==> config.mk <==
export PLATFORM = ihp-sg13g2
export DESIGN_NAME = object_renderer
export DESIGN_NICKNAME = d
export VERILOG_FILES = /design/src/rtl/object_renderer.sv
export SDC_FILE = /design/constraint.sdc
export NUM_CORES = 1
export LEC_CHECK = 0
export CORE_ASPECT_RATIO = 0.5
export CORE_MARGIN = 20
export CORE_UTILIZATION = 40
export DETAILED_ROUTE_END_ITERATION = 8
export DONT_BUFFER_PORTS = 1
export GPL_TIMING_DRIVEN = 0
export SLEW_MARGIN = 10
export SYNTH_ARGS = -nofsm -noshare
export SYNTH_HDL_FRONTEND = slang
export SYNTH_SLANG_ARGS = --single-unit
==> constraint.sdc <==
create_clock -name clk -period 3 [get_ports clk]
set_input_delay 0.6 -clock clk [delete_from_list [all_inputs] [get_ports clk]]
set_output_delay 0.6 -clock clk [all_outputs]
set_load 0.01 [all_outputs]
==> src/rtl/object_renderer.sv <==
// ============================================================================
// object_renderer : sweeps object, erase and fill rectangles one pixel/clock
// Rev 1.0
// ============================================================================
`default_nettype none

module object_renderer #(
    parameter int SCREEN_W = 160,
    parameter int SCREEN_H = 120
) (
    input  logic        clk,
    input  logic        resetn,
    input  logic [3:0]  objectToDraw,
    input  logic        inEraseState,
    input  logic        inDrawStartScreenState,
    input  logic        inDrawGameoverScreenState,
    input  logic [7:0]  playerX,
    input  logic [6:0]  playerY,
    input  logic [31:0] enemyX,
    input  logic [27:0] enemyY,
    input  logic [7:0]  bulletX,
    input  logic [6:0]  bulletY,
    input  logic [3:0]  playerHealth,
    output logic [7:0]  x,
    output logic [6:0]  y,
    output logic [2:0]  colour,
    output logic        pixelValid,
    output logic        doneDrawing,
    output logic        doneErasing
);

    localparam logic [8:0] X_LIMIT  = 9'(SCREEN_W);
    localparam logic [7:0] Y_LIMIT  = 8'(SCREEN_H);
    localparam logic [7:0] FULL_WM1 = 8'(SCREEN_W - 1);
    localparam logic [6:0] FULL_HM1 = 7'(SCREEN_H - 1);

    typedef enum logic [1:0] {
        IDLE  = 2'd0,
        SWEEP = 2'd1,
        DONE  = 2'd2,
        FILL  = 2'd3
    } state_t;

    state_t      state_q, state_d;
    logic [7:0]  org_x_q, org_x_d;
    logic [6:0]  org_y_q, org_y_d;
    logic [7:0]  wm1_q, wm1_d;
    logic [6:0]  hm1_q, hm1_d;
    logic [7:0]  col_q, col_d;
    logic [6:0]  row_q, row_d;
    logic        erase_q, erase_d;
    logic        fill_over_q, fill_over_d;
    logic [7:0]  x_q, x_d;
    logic [6:0]  y_q, y_d;
    logic [2:0]  colour_q, colour_d;
    logic        valid_q, valid_d;
    logic        done_draw_q, done_draw_d;
    logic        done_erase_q, done_erase_d;

    // Decoded geometry of the object code currently requested
    logic [7:0]  dec_x;
    logic [6:0]  dec_y;
    logic [7:0]  dec_wm1;
    logic [6:0]  dec_hm1;
    logic [2:0]  dec_colour;
    logic        dec_empty;
    logic [1:0]  enemy_idx;
    logic [1:0]  hud_slot;

    always_comb begin
        dec_x      = 8'd0;
        dec_y      = 7'd0;
        dec_wm1    = 8'd0;
        dec_hm1    = 7'd0;
        dec_colour = 3'b000;
        dec_empty  = 1'b0;
        enemy_idx  = objectToDraw[1:0] - 2'd2;
        // Markers (odd 7..13) and cells (even 8..14) share the same slot mapping
        hud_slot   = 2'((objectToDraw - 4'd7) >> 1);
        case (objectToDraw)
            4'd1: begin
                dec_x      = playerX;
                dec_y      = playerY;
                dec_wm1    = 8'd7;
                dec_hm1    = 7'd7;
                dec_colour = 3'b111;
            end
            4'd2, 4'd3, 4'd4, 4'd5: begin
                dec_x      = enemyX[8*enemy_idx +: 8];
                dec_y      = enemyY[7*enemy_idx +: 7];
                dec_wm1    = 8'd7;
                dec_hm1    = 7'd7;
                dec_colour = 3'b100;
            end
            4'd6: begin
                dec_x      = bulletX;
                dec_y      = bulletY;
                dec_wm1    = 8'd0;
                dec_hm1    = 7'd3;
                dec_colour = 3'b110;
            end
            4'd7, 4'd9, 4'd11, 4'd13: begin
                dec_x      = 8'd4 + {3'b000, hud_slot, 3'b000};
                dec_y      = 7'd2;
                dec_wm1    = 8'd5;
                dec_hm1    = 7'd5;
                dec_colour = 3'b111;
            end
            4'd8, 4'd10, 4'd12, 4'd14: begin
                dec_x      = 8'd5 + {3'b000, hud_slot, 3'b000};
                dec_y      = 7'd3;
                dec_wm1    = 8'd3;
                dec_hm1    = 7'd3;
                dec_colour = (playerHealth > {2'b00, hud_slot}) ? 3'b010 : 3'b000;
            end
            4'd15: dec_empty = 1'b1;
            default: ;
        endcase
    end

    logic       emit;
    logic       last_px;
    logic       fill_req;
    logic [8:0] sum_x;
    logic [7:0] sum_y;

    always_comb begin
        state_d      = state_q;
        org_x_d      = org_x_q;
        org_y_d      = org_y_q;
        wm1_d        = wm1_q;
        hm1_d        = hm1_q;
        col_d        = col_q;
        row_d        = row_q;
        erase_d      = erase_q;
        fill_over_d  = fill_over_q;
        x_d          = x_q;
        y_d          = y_q;
        colour_d     = colour_q;
        valid_d      = 1'b0;
        done_draw_d  = 1'b0;
        done_erase_d = 1'b0;
        emit         = 1'b0;
        last_px      = (col_q == wm1_q) && (row_q == hm1_q);
        fill_req     = fill_over_q ? inDrawGameoverScreenState : inDrawStartScreenState;

        case (state_q)
            IDLE: begin
                col_d = 8'd0;
                row_d = 7'd0;
                if (inEraseState || inDrawStartScreenState || inDrawGameoverScreenState) begin
                    org_x_d     = 8'd0;
                    org_y_d     = 7'd0;
                    wm1_d       = FULL_WM1;
                    hm1_d       = FULL_HM1;
                    emit        = 1'b1;
                    erase_d     = inEraseState;
                    fill_over_d = !inDrawStartScreenState;
                    if (inEraseState) begin
                        colour_d = 3'b000;
                        state_d  = SWEEP;
                    end else begin
                        colour_d = inDrawStartScreenState ? 3'b001 : 3'b100;
                        state_d  = FILL;
                    end
                end else if (objectToDraw != 4'd0) begin
                    erase_d = 1'b0;
                    if (dec_empty) begin
                        done_draw_d = 1'b1;
                        state_d     = DONE;
                    end else begin
                        org_x_d  = dec_x;
                        org_y_d  = dec_y;
                        wm1_d    = dec_wm1;
                        hm1_d    = dec_hm1;
                        colour_d = dec_colour;
                        emit     = 1'b1;
                        state_d  = SWEEP;
                    end
                end
            end
            SWEEP: begin
                if (last_px) begin
                    done_erase_d = erase_q;
                    done_draw_d  = !erase_q;
                    state_d      = DONE;
                end else begin
                    emit = 1'b1;
                    if (col_q == wm1_q) begin
                        col_d = 8'd0;
                        row_d = row_q + 7'd1;
                    end else begin
                        col_d = col_q + 8'd1;
                    end
                end
            end
            DONE: begin
                // Wait for the sequencer to drop its request before re-arming
                if (erase_q ? !inEraseState : (objectToDraw == 4'd0))
                    state_d = IDLE;
            end
            FILL: begin
                if (fill_req) begin
                    emit = 1'b1;
                    if (last_px) begin
                        col_d = 8'd0;
                        row_d = 7'd0;
                    end else if (col_q == wm1_q) begin
                        col_d = 8'd0;
                        row_d = row_q + 7'd1;
                    end else begin
                        col_d = col_q + 8'd1;
                    end
                end else begin
                    state_d = IDLE;
                end
            end
            default: state_d = IDLE;
        endcase

        sum_x = {1'b0, org_x_d} + {1'b0, col_d};
        sum_y = {1'b0, org_y_d} + {1'b0, row_d};
        if (emit) begin
            x_d     = sum_x[7:0];
            y_d     = sum_y[6:0];
            valid_d = (sum_x < X_LIMIT) && (sum_y < Y_LIMIT);
        end
    end

    always_ff @(posedge clk) begin
        if (!resetn) begin
            state_q      <= IDLE;
            org_x_q      <= 8'd0;
            org_y_q      <= 7'd0;
            wm1_q        <= 8'd0;
            hm1_q        <= 7'd0;
            col_q        <= 8'd0;
            row_q        <= 7'd0;
            erase_q      <= 1'b0;
            fill_over_q  <= 1'b0;
            x_q          <= 8'd0;
            y_q          <= 7'd0;
            colour_q     <= 3'b000;
            valid_q      <= 1'b0;
            done_draw_q  <= 1'b0;
            done_erase_q <= 1'b0;
        end else begin
            state_q      <= state_d;
            org_x_q      <= org_x_d;
            org_y_q      <= org_y_d;
            wm1_q        <= wm1_d;
            hm1_q        <= hm1_d;
            col_q        <= col_d;
            row_q        <= row_d;
            erase_q      <= erase_d;
            fill_over_q  <= fill_over_d;
            x_q          <= x_d;
            y_q          <= y_d;
            colour_q     <= colour_d;
            valid_q      <= valid_d;
            done_draw_q  <= done_draw_d;
            done_erase_q <= done_erase_d;
        end
    end

    assign x           = x_q;
    assign y           = y_q;
    assign colour      = colour_q;
    assign pixelValid  = valid_q;
    assign doneDrawing = done_draw_q;
    assign doneErasing = done_erase_q;

endmodule

`default_nettype wire

# After elaboration in Yosys (flattened, before gate mapping)
# Index checks and enable logic that the tools add are counted.
# word_totals
mem_bits_rw	0
n_memories	0
reg_bits	70
in_bits	103
latchBits	0
mem_bits_ro	0
# op_classes
n_eq_ne	25
shift	2
n_reduce_logical	23
mul	1
n_div	0
mux	59
order_cmp	3
add_sub_neg	8
bitwise	0
# op_table
op	n
two-way mux 8 bit	11
two-way mux 7 bit	11
one-hot mux 8 bit (5 select lines)	1
one-hot mux 7 bit (5 select lines)	1
equality test 4 bit (second input constant)	8
indexed part select 32 x 6 -> 8 bit	1
indexed part select 28 x 6 -> 7 bit	1
one-hot mux 8 bit (3 select lines)	1
one-hot mux 7 bit (3 select lines)	1
one-hot mux 3 bit (3 select lines)	2
equality test 4 x 3 -> 1 bit (second input constant)	4
two-way mux 2 bit	8
two-way mux 3 bit	5
OR reduction 5 bit	3
two-way mux 1 bit	14
adder 3 x 5 -> 6 bit (first input constant)	2
one-hot mux 3 bit (4 select lines)	1
OR reduction 4 bit	3
adder 8 x 8 -> 9 bit	1
less-than comparator 9 x 8 -> 1 bit (second input constant)	1
adder 7 x 7 -> 8 bit	1
adder 8 x 1 -> 8 bit (second input constant)	1
equality test 4 x 2 -> 1 bit (second input constant)	2
equality test 8 bit	1
other kinds (26)	36

# Longest topological paths before layout
# Gate-level depths: netlist (run 1).
# depth
word_depth	11
mapped_depth	18

# Worst setup path before layout (run 1)
# OpenSTA, ideal clock, no wires.
# synth_timing
kind	input to register
start	input objectToDraw[2]
end	register valid_q, in the netlist pixelValid
arrival_time_ns	2.611
n_path_buf	5
required_ns	2.878
path_stages	18
slack_ns	0.267
path_cell_list	buf_1 nor4_1 or2_1 buf_1 a21o_1 buf_2 a22oi_1 a21o_1 a21o_1 buf_8 a21oi_2 or3_1 buf_4 mux2_1 or3_1 a21o_1 a21o_1 a21oi_2
# synth_via
elab_chain_len	10
# synth_rtl
item	line_no	text
from (decl)	13	input logic [3:0] objectToDraw,
subtractor 3 bit (tied with other cells)	79	hud_slot = 2'((objectToDraw - 4'd7) >> 1);
adder 3 x 5 -> 6 bit (tied with other cells)	110	dec_x = 8'd5 + {3'b000, hud_slot, 3'b000};
one-hot mux 8 bit (5 select lines) / one-hot mux 7 bit (5 select lines) (equally long branches)	80	case (objectToDraw)
two-way mux 8 bit / two-way mux 7 bit (equally long branches)	168	if (dec_empty) begin
two-way mux 8 bit / two-way mux 7 bit (equally long branches)	166	end else if (objectToDraw != 4'd0) begin
two-way mux 8 bit / two-way mux 7 bit (equally long branches)	151	if (inEraseState || inDrawStartScreenState || inDrawGameoverScreenState) begin
two-way mux 8 bit / two-way mux 7 bit (equally long branches)	147	case (state_q)
adder 8 x 8 -> 9 bit / adder 7 x 7 -> 8 bit (equally long branches)	221, 222	
less-than comparator 9 x 8 -> 1 bit / less-than comparator 8 x 7 -> 1 bit (equally long branches)	226	valid_d = (sum_x < X_LIMIT) && (sum_y < Y_LIMIT);
logical AND 1 bit	226	
to (signal assigned)	260	valid_q <= valid_d;
to (decl)	56	logic valid_q, valid_d;
# Parallel ways exist; a longest one is shown, timed or not.
# A chain may end at the register's enable or synchronous reset.

# Worst setup path in the final report (run 1)
# layout_timing
start	register hm1_q[5]
end	register valid_q, in the netlist pixelValid
# layout_via
elab_chain_len	8
# layout_rtl
item	line_no	text
from (decl)	48	logic [6:0] hm1_q, hm1_d;
from (signal assigned)	252	hm1_q <= hm1_d;
equality test 7 bit (*)	144	last_px = (col_q == wm1_q) && (row_q == hm1_q);
logical AND 1 bit (*)	144	
two-way mux 8 bit / two-way mux 7 bit (equally long branches)	205	if (last_px) begin
two-way mux 8 bit / two-way mux 7 bit (equally long branches)	203	if (fill_req) begin
one-hot mux 8 bit (3 select lines) / one-hot mux 7 bit (3 select lines) (equally long branches)	147	
adder 8 x 8 -> 9 bit / adder 7 x 7 -> 8 bit (equally long branches)	221, 222	
less-than comparator 9 x 8 -> 1 bit / less-than comparator 8 x 7 -> 1 bit (equally long branches)	226	
logical AND 1 bit	226	
# Every way passes the cells marked *; elsewhere a longest branch is shown, timed or not.

==> run metrics, run 1 <==
First-pass DRT Iterations 4; mean post-synth cell area 14.41 sq um; CTS buffer count 17; worst-path cell chain or4_1, a221oi_1, a221oi_1, a221oi_1, a21o_1, a21o_1, buf_8, a21oi_2, or3_1, buf_4, mux2_1, or3_1, a21o_1, a21o_1, a21oi_2; maxcap violations 0; die area 36800 sq um; pin count of the biggest net entering global routing 17; WL/cell 31.25 microns; GRT overflow 0; Worst EP required 3.17 ns; Post-Place Cells 715; pre-CTS setup slack -0.5344 ns; Initial Util 0.4161; chip height 146.0 microns; Final ANT Viol Nets 0; Die Wd 252.0 microns; max-fanout violation count 1; total number of vias 4859; Area Growth Syn to Fin 17.21%; startpoint class of the critical path flip-flop; DR iter-0 viols 264; CTS max path bufs 2; Via density 6.531; Final setup viols 0; Layout Cells excl Fill 744; Routed WL 23250 microns; Max stage delay on crit path 0.41 ns; Clock Skews 0.006193 ns; cts hold-fix bufs 0; Layout Nets 846; Pleak 756.8 nW; first-pass GRT wire length 34070 microns; fmax 354.6 MHz; FILL cells 1251; vias in the first global route 4843; Tightest Pin Transition 0.4226 ns; ys flop type dfrbpq_1; RSZ-0062 raised after global routing no; CP Max Fanout 5; Worst slew margin 0.8315; r2r setup slk 0.18 ns; netlist area before placement 8990 sq um; Root Driver buf_8; Setup crit end kind flip-flop; Fin. Hold Viols 0; Final Cycle Share 0.9399; failing checks max-fanout violations; CTS tree built; Max Slew Vio Count 0; initial antenna violation count 0; GRT Util Overall 0.08165; DP HPWL 19040 microns; worst hold path type reg2reg; H-tree depth 4; Most common cell on crit path a21o_1; share of cells above drive strength 1 0.09140; port buffer count 0; Worst-Skew Late Latency 0.30 ns; tapcells inserted 0; CP max-delay cell a221oi_1; site row count 27; critical path arrival 2.99 ns; clk sink count 61; post-synth cell types 44; sequential area share after synthesis 0.3324; WS Path Type reg2reg; core region area 21600 sq um; n_diodes 0; GP Congestion 0.5933; DRC 0; status finished with violations; maximum VDD drop 9.058 mV; #FFs+latches synth 61; clock transition at the registers of the reported paths 0.03 ns; crit path time final 2.820 ns; synthesized instance count 624; setup ws final 0.1802 ns; Top Ports 124; Ys Warns 1; power density cells 260.9 nW/um^2
## metal layers
metal   track usage  vias to the layer above  routed length (microns)
Metal2       0.1807                     2288                    10800
Metal5            0                        -                        0
Metal3       0.1484                      135                    11760
Metal1            -                     2436                        -
Metal4    0.0007195                        0                      686
## kinds of logic (layout without fill, tap and decap cells)
logic type,after synthesis,after routing,synth area share
other,1,61,0.0008074
xor gates and xnor gates,34,34,0.05490
AOI/OAI and AO/OA,154,154,0.1817
buffers and inverters,79,139,0.08659
muxes,20,20,0.07165
DFF,61,61,0.3324
and+or+nand+nor,275,275,0.2719
## through the flow
stage          TNS, ns  hold slack [ns]  total power, mW  utilization  cell area (sq um)
6_report             0           0.3091            2.749       0.4878              10540
4_1_cts              0           0.3154            2.756       0.4834              10440
2_1_floorplan        0           0.2800            1.516            -               9426
5_1_grt              0           0.3422            2.840       0.4878              10540
3_3_place_gp   -0.9171           0.3035            1.611       0.4363               9426
3_5_place_dp    -3.061           0.3086            1.638       0.4467               9651
## cell type report
class | instances | area, sq um | share of cell area
clock buffers | 17 | 749.3 | 0.07111
multi-input cells | 483 | 5233 | 0.4966
tie cells | 61 | 442.7 | 0.04201
inverters | 27 | 148.8 | 0.01412
clock inverters | 3 | 16.33 | 0.001550
plain buffers | 51 | 624.2 | 0.05923
flip-flops and latches | 61 | 2988 | 0.2836
repair buffers | 41 | 335.7 | 0.03185
## final timing paths
kind / end / cells after the start / from
setup reg to reg: pixelValid$_SDFF_PN0_ / 15 / hm1_q[5]$_SDFFE_PN0P_
setup / recovery: pixelValid$_SDFF_PN0_ / 15 / hm1_q[5]$_SDFFE_PN0P_
hold reg to reg: hm1_q[0]$_SDFFE_PN0P_ / 2 / hm1_q[0]$_SDFFE_PN0P_
hold / removal: hm1_q[0]$_SDFFE_PN0P_ / 2 / hm1_q[0]$_SDFFE_PN0P_
## state kept, by name, indices dropped and copies added, names as in the netlist, 2 cells and up
| name | cells |
|---|---|
| col_q | 8 |
| colour | 3 |
| hm1_q | 4 |
| org_x_q | 8 |
| org_y_q | 7 |
| row_q | 7 |
| state_q | 2 |
| wm1_q | 2 |
| x | 8 |
| y | 7 |
## worst max-delay path: cells and delay by family (launching register included)
family	cells	cell delay (ns)
simple gates	3	0.54
compound gates	9	1.62
buf+inv	2	0.18
flops	1	0.23
mux	1	0.12
## placed cells by master (no fill, tap or decap), drive strengths merged, types with 10 or more instances in the layout
cell type and instances:
xnor2 24, nand4 10, inv 30, tiehi 61
buf 109, nand2 59, a221oi 19, nand2b 10
o21ai 47, a21o 15, a22oi 29, nand3 27
nor2 75, a21oi 44, dfrbpq 61, xor2 10
nor3 11, and2 33, mux4 14
## where the power goes
| group | total [mW] | switching [mW] | internal (mW) |
|---|---|---|---|
| sequential | 1.22 | 0.0359 | 1.18 |
| combinational | 0.424 | 0.254 | 0.171 |
| clock | 1.11 | 0.309 | 0.799 |
## timing repair
item | 4_1_cts | 5_1_grt
pin swaps | 1 | 4
setup buffers | 3 | 7
endpoints found under the setup margin | 5 | 7
resized for setup | 2 | 9
cloned | 0 | 0
## cell usage after synthesis, types with 9 or more instances
master	n	share of area
nor2_1	72	0.058
dfrbpq_1	61	0.33
nand2_1	57	0.046
o21ai_1	47	0.047
a21oi_1	39	0.039
buf_1	34	0.027
and2_1	33	0.033
a22oi_1	29	0.035
nand3_1	27	0.027
inv_1	26	0.016
xnor2_1	24	0.039
a221oi_1	19	0.031
a21o_1	15	0.021
mux4_1	14	0.059
nand4_1	10	0.012
nor3_1	10	0.010
xor2_1	10	0.016
buf_8	9	0.024
nand2b_1	9	0.0091
nor2b_1	9	0.0091
No activity file was read; power rests on OpenSTA's default activity.
==> run 2, diff against run 1 <==
- RECOVER_POWER: default -> 50
==> run metrics, run 2 (synthesized netlist as in run 1, its figures left out) <==
status finished with violations (unchanged); failing checks max-fanout violations (unchanged); commonest cells after routing, fill and taps aside 72 x nor2_1, 66 x buf_1, 61 x dfrbpq_1, 61 x tiehi, 57 x nand2_1 (was 72 x nor2_1, 63 x buf_1, 61 x dfrbpq_1, 61 x tiehi, 57 x nand2_1); Worst-Skew Late Latency 0.30 ns (about the same); Clock Skews 0.007852 ns (was 0.006193 ns); DP HPWL 19040 microns (unchanged); n_diodes 0 (unchanged); cell family contributing the most delay on the critical path buffers and inverters (was compound AO/OA/AOI/OAI gates); chip height 146.0 microns (unchanged); worst-path cell chain buf_1, buf_1, buf_1, buf_1, buf_1, buf_1, a21o_1, a21oi_1, a221oi_1, o21ai_1, buf_8, nor2_1, inv_1, a21oi_2, o21ai_1, a21oi_1, xnor2_1, a21oi_1 (was or4_1, a221oi_1, a221oi_1, a221oi_1, a21o_1, a21o_1, buf_8, a21oi_2, or3_1, buf_4, mux2_1, or3_1, a21o_1, a21o_1, a21oi_2); Worst Hold Slack 0.3097 ns (was 0.3091 ns); First-pass DRT Iterations 5 (was 4); Die Wd 252.0 microns (unchanged); WL/cell 31.30 microns (was 31.25 microns); GRT overflow 0 (unchanged); Pleak 757.4 nW (was 756.8 nW); port buffer count 0 (unchanged); DR iter-0 viols 275 (was 264); CTS buffer count 17 (unchanged); Tightest Pin Transition 0.4316 ns (was 0.4226 ns); CTS max path bufs 2 (unchanged); Final ANT Viol Nets 0 (unchanged); startpoint class of the critical path primary input (was flip-flop); Final setup viols 0 (unchanged); GRT Util Overall 0.08165 (unchanged); share of cells above drive strength 1 0.08737 (was 0.09140); CTS tree built (unchanged); cell area after layout 10520 sq um (was 10540 sq um); fmax 347.5 MHz (was 354.6 MHz); final setup TNS 0 ns (unchanged); DRC 0 (unchanged); Layout Nets 846 (unchanged); Area Growth Syn to Fin 16.99% (was 17.21%); CP Max Fanout 8 (was 5); core region area 21600 sq um (unchanged); WS Path Type in2reg (was reg2reg); top routing layer in use Metal4 (unchanged); Initial Util 0.4161 (unchanged); Post-Place Cells 715 (unchanged); power density cells 261.5 nW/um^2 (was 260.9 nW/um^2); Final Cycle Share 0.9591 (was 0.9399); tapcells inserted 0 (unchanged); Setup crit end kind flip-flop (unchanged); die area 36800 sq um (unchanged); maximum VDD drop 9.049 mV (was 9.058 mV); Fin. Hold Viols 0 (unchanged); maxcap violations 0 (unchanged); H-tree depth 4 (unchanged); commonest non-fill, non-tap cell in the layout nor2_1 (unchanged); wl on Metal2 10940 microns (was 10800 microns); pin count of the biggest net entering global routing 17 (unchanged); FILL cells 1253 (was 1251); cell area after placement 9651 sq um (unchanged); vias in the first global route 4843 (unchanged); Worst slew margin 0.8279 (was 0.8315); worst hold path type reg2reg (unchanged); Top Ports 124 (unchanged); Worst EP required 3.17 ns (about the same); Metal4 wire len 597 microns (was 686 microns); Root Driver buf_8 (unchanged); Routed WL 23290 microns (was 23250 microns); CP max-delay cell buf_1 (was a221oi_1); clock transition at the registers of the reported paths 0.03 ns (about the same); initial antenna violation count 0 (unchanged); WL Metal3 11760 microns (about the same); Max stage delay on crit path 0.24 ns (was 0.41 ns); first-pass GRT wire length 34070 microns (unchanged); Power, Total 2.750 mW (was 2.749 mW); Layout Cells excl Fill 744 (unchanged); max-fanout violation count 1 (unchanged); Max Slew Vio Count 0 (unchanged); Via density 6.496 (was 6.531); number of buffer and inverter stages on the critical path 8 (was 2); clk sink count 61 (unchanged); GP Congestion 0.5933 (unchanged); Most common cell on crit path buf_1 (was a21o_1); critical path arrival 3.05 ns (was 2.99 ns); total number of vias 4833 (was 4859); crit path time final 2.877 ns (was 2.820 ns); site row count 27 (unchanged)
==> run 2: per-layer routing <==
metal / GRT usage / vias to the layer above
Metal1: - / 2437
Metal2: 0.1807 / 2275
Metal3: 0.1484 / 121
Metal4: 0.0007195 / 0
Metal5: 0 / -
==> run 2: final cells by class <==
class	instances	area, sq um	area share
plain buffers	51	606.0	0.05762
flip-flops and latches	61	2988	0.2841
inverters	27	148.8	0.01415
clock buffers	17	749.3	0.07124
clock inverters	3	16.33	0.001553
tie cells	61	442.7	0.04209
multi-input cells	483	5233	0.4975
repair buffers	41	333.9	0.03174
==> run 2: worst min-delay path, cell delays in order (launching register included) <==
cell and delay [ns]:
dfrbpq_1 0.19, inv_1 0.04, a21oi_1 0.05
==> run 2: repair_timing <==
action	CTS	global route
setup endpoints to repair	5	7
resized for setup	2	9
setup buffers	3	7
pin swaps	1	4
hold buffers	0	0
==> run 2: metrics by stage <==
step / setup slack [ns] / utilization
finish: 0.1227 / 0.4869
global route: -0.02785 / 0.4869
CTS: 0.01143 / 0.4834
detailed placement: -0.5344 / 0.4467
global placement: -0.2072 / 0.4363
floorplan: 0.2671 / -
==> run 2: power by group <==
group,switching [mW],internal [mW],total [mW]
Sequential,0.0362,1.18,1.22
Combinational,0.253,0.170,0.424
Clock,0.310,0.799,1.11
==> run 2: worst paths after layout <==
kind	startpoint	to	cells after the start	slack, ns
min	hm1_q[0]$_SDFFE_PN0P_	hm1_q[0]$_SDFFE_PN0P_	2	0.31
min reg2reg	hm1_q[0]$_SDFFE_PN0P_	hm1_q[0]$_SDFFE_PN0P_	2	0.31
max reg2reg	hm1_q[5]$_SDFFE_PN0P_	pixelValid$_SDFF_PN0_	15	0.18
max	objectToDraw[1]	x[7]$_SDFFE_PN0P_	18	0.12
==> run 3, diff against run 2 <==
- PLACE_DENSITY_LB_ADDON: default -> 0.1
==> run metrics, run 3 (synthesized netlist as in run 1, its figures left out) <==
Top Ports 124 (unchanged); RSZ-0062 raised after global routing no; sequential power share 0.444 (was 0.442); pin count of the biggest net entering global routing 17 (unchanged); CTS buffer count 17 (unchanged); Worst Hold Path Cells 2 (unchanged); Final Cycle Share 0.9447 (was 0.9591); r2r setup slk 0.17 ns (was 0.18 ns); Layout Nets 843 (was 846); Power, Total 2.735 mW (was 2.750 mW); DRC 0 (unchanged); WL Metal3 12300 microns (was 11760 microns); H-tree depth 4 (unchanged); Fin. Hold Viols 0 (unchanged); commonest cells after routing, fill and taps aside 72 x nor2_1, 66 x buf_1, 61 x dfrbpq_1, 61 x tiehi, 57 x nand2_1 (unchanged); power density cells 261.7 nW/um^2 (was 261.5 nW/um^2); cell area after layout 10450 sq um (was 10520 sq um); Metal4 wire len 345 microns (was 597 microns); Sw Ratio 0.2185 (was 0.2182); Max stage delay on crit path 0.24 ns (about the same); Worst Reg2Reg Path Length in Cells 17 (was 15); clock transition at the registers of the reported paths 0.03 ns (about the same); WL/cell 31.21 microns (was 31.30 microns); Final setup viols 0 (unchanged); GRT Util Overall 0.08347 (was 0.08165); fmax 352.9 MHz (was 347.5 MHz); cell area after placement 9651 sq um (unchanged); final setup TNS 0 ns (unchanged); cts hold-fix bufs 0 (unchanged); Die Wd 252.0 microns (unchanged); Worst EP required 3.17 ns (about the same); CTS max path bufs 2 (unchanged); core region area 21600 sq um (unchanged); Tightest Pin Transition 0.4368 ns (was 0.4316 ns); chip height 146.0 microns (unchanged); worst-path cell chain buf_1, buf_1, buf_1, nand3b_1, nor2_1, buf_1, a22oi_1, a21o_1, and2_1, buf_16, a21oi_2, or3_1, buf_4, mux2_1, or3_1, a21o_1, a21o_1, a21oi_2 (was buf_1, buf_1, buf_1, buf_1, buf_1, buf_1, a21o_1, a21oi_1, a221oi_1, o21ai_1, buf_8, nor2_1, inv_1, a21oi_2, o21ai_1, a21oi_1, xnor2_1, a21oi_1); wl on Metal2 10480 microns (was 10940 microns); commonest non-fill, non-tap cell in the layout nor2_1 (unchanged); GRT overflow 0 (unchanged); port buffer count 0 (unchanged); first-pass GRT wire length 34380 microns (was 34070 microns); tapcells inserted 0 (unchanged); die area 36800 sq um (unchanged); CP max-delay cell buf_1 (unchanged); share of cells above drive strength 1 0.08367 (was 0.08737); CP Max Fanout 8 (unchanged); Setup crit end kind flip-flop (unchanged); Pint 2.137 mW (was 2.149 mW); power share of the combinational group 0.148 (was 0.154); vias in the first global route 4922 (was 4843); crit path time final 2.834 ns (was 2.877 ns); Final ANT Viol Nets 0 (unchanged); n_diodes 0 (unchanged); worst hold path type reg2reg (unchanged); Clock Skews 0.005967 ns (was 0.007852 ns); max-fanout violation count 1 (unchanged); Max Slew Vio Count 0 (unchanged); Via density 6.291 (was 6.496); Area Growth Syn to Fin 16.27% (was 16.99%); maxcap violations 0 (unchanged); Worst-Skew Late Latency 0.30 ns (about the same); First-pass DRT Iterations 4 (was 5); total number of vias 4662 (was 4833); status finished with violations (unchanged); Initial Util 0.4161 (unchanged); top routing layer in use Metal4 (unchanged); Routed WL 23120 microns (was 23290 microns); Pleak 752.1 nW (was 757.4 nW); GP Congestion 0.5944 (was 0.5933); clk sink count 61 (unchanged); Worst slew margin 0.8258 (was 0.8279); critical path arrival 3.01 ns (was 3.05 ns); DP HPWL 19150 microns (was 19040 microns); maximum VDD drop 4.955 mV (was 9.049 mV); Root Driver buf_8 (unchanged); CTS tree built (unchanged); startpoint class of the critical path primary input (unchanged); power share of the clock group 0.408 (was 0.404); DR iter-0 viols 278 (was 275); WS Path Type in2reg (unchanged); site row count 27 (unchanged); Worst Hold Slack 0.3192 ns (was 0.3097 ns); Most common cell on crit path buf_1 (unchanged); Util after Layout 0.4838 (was 0.4869); failing checks max-fanout violations (unchanged); switching pwr 0.5975 mW (was 0.6000 mW); initial antenna violation count 0 (unchanged)
==> run 3: timing repair <==
action	CTS	global route
setup buffers	1	6
pin swaps	0	3
setup endpoints to repair	7	7
resized for setup	4	6
==> run 3: critical path: cells and delay by family <==
kind,cells,cell delay [ns]
buffers and inverters,6,0.88
and+or+nand+nor,5,0.73
AOI/OAI and AO/OA,6,0.63
muxes,1,0.15
==> run 3: layout make-up <==
class | instances | area (sq um)
fill | 1299 | 11150
multi-input combinational | 483 | 5233
sequential | 61 | 2988
clock buffer | 17 | 749.3
buffer | 51 | 557.0
tie | 61 | 442.7
timing repair buffer | 38 | 317.5
inverter | 27 | 148.8
clock inverter | 3 | 16.33
==> run 3: path summary, 6_finish.rpt <==
kind | start | to
max | objectToDraw[2] | pixelValid$_SDFF_PN0_
max reg2reg | hm1_q[5]$_SDFFE_PN0P_ | pixelValid$_SDFF_PN0_
min | hm1_q[0]$_SDFFE_PN0P_ | hm1_q[0]$_SDFFE_PN0P_
min reg2reg | hm1_q[0]$_SDFFE_PN0P_ | hm1_q[0]$_SDFFE_PN0P_
==> run 3: per-stage QoR <==
step,cells,setup WS [ns]
floorplan,684,0.2671
global placement,684,-0.2369
detailed placement,715,-0.6336
CTS,736,0.03550
global route,741,0.02058
finish,741,0.1660
==> run 3: power by group through the flow <==
stage / Sequential, mW / Clock, mW / Combinational (mW)
after floorplan: 1.21 / 0 / 0.305
after global placement: 1.23 / 0 / 0.391
final: 1.21 / 1.12 / 0.405
after global routing: 1.22 / 1.17 / 0.450
after detailed placement: 1.23 / 0 / 0.410
after CTS: 1.22 / 1.13 / 0.414
==> run 3: metal layers <==
metal / vias up / track usage
Metal1: 2437 / -
Metal4: 0 / 0
Metal3: 84 / 0.1601
Metal5: - / 0
Metal2: 2141 / 0.1745
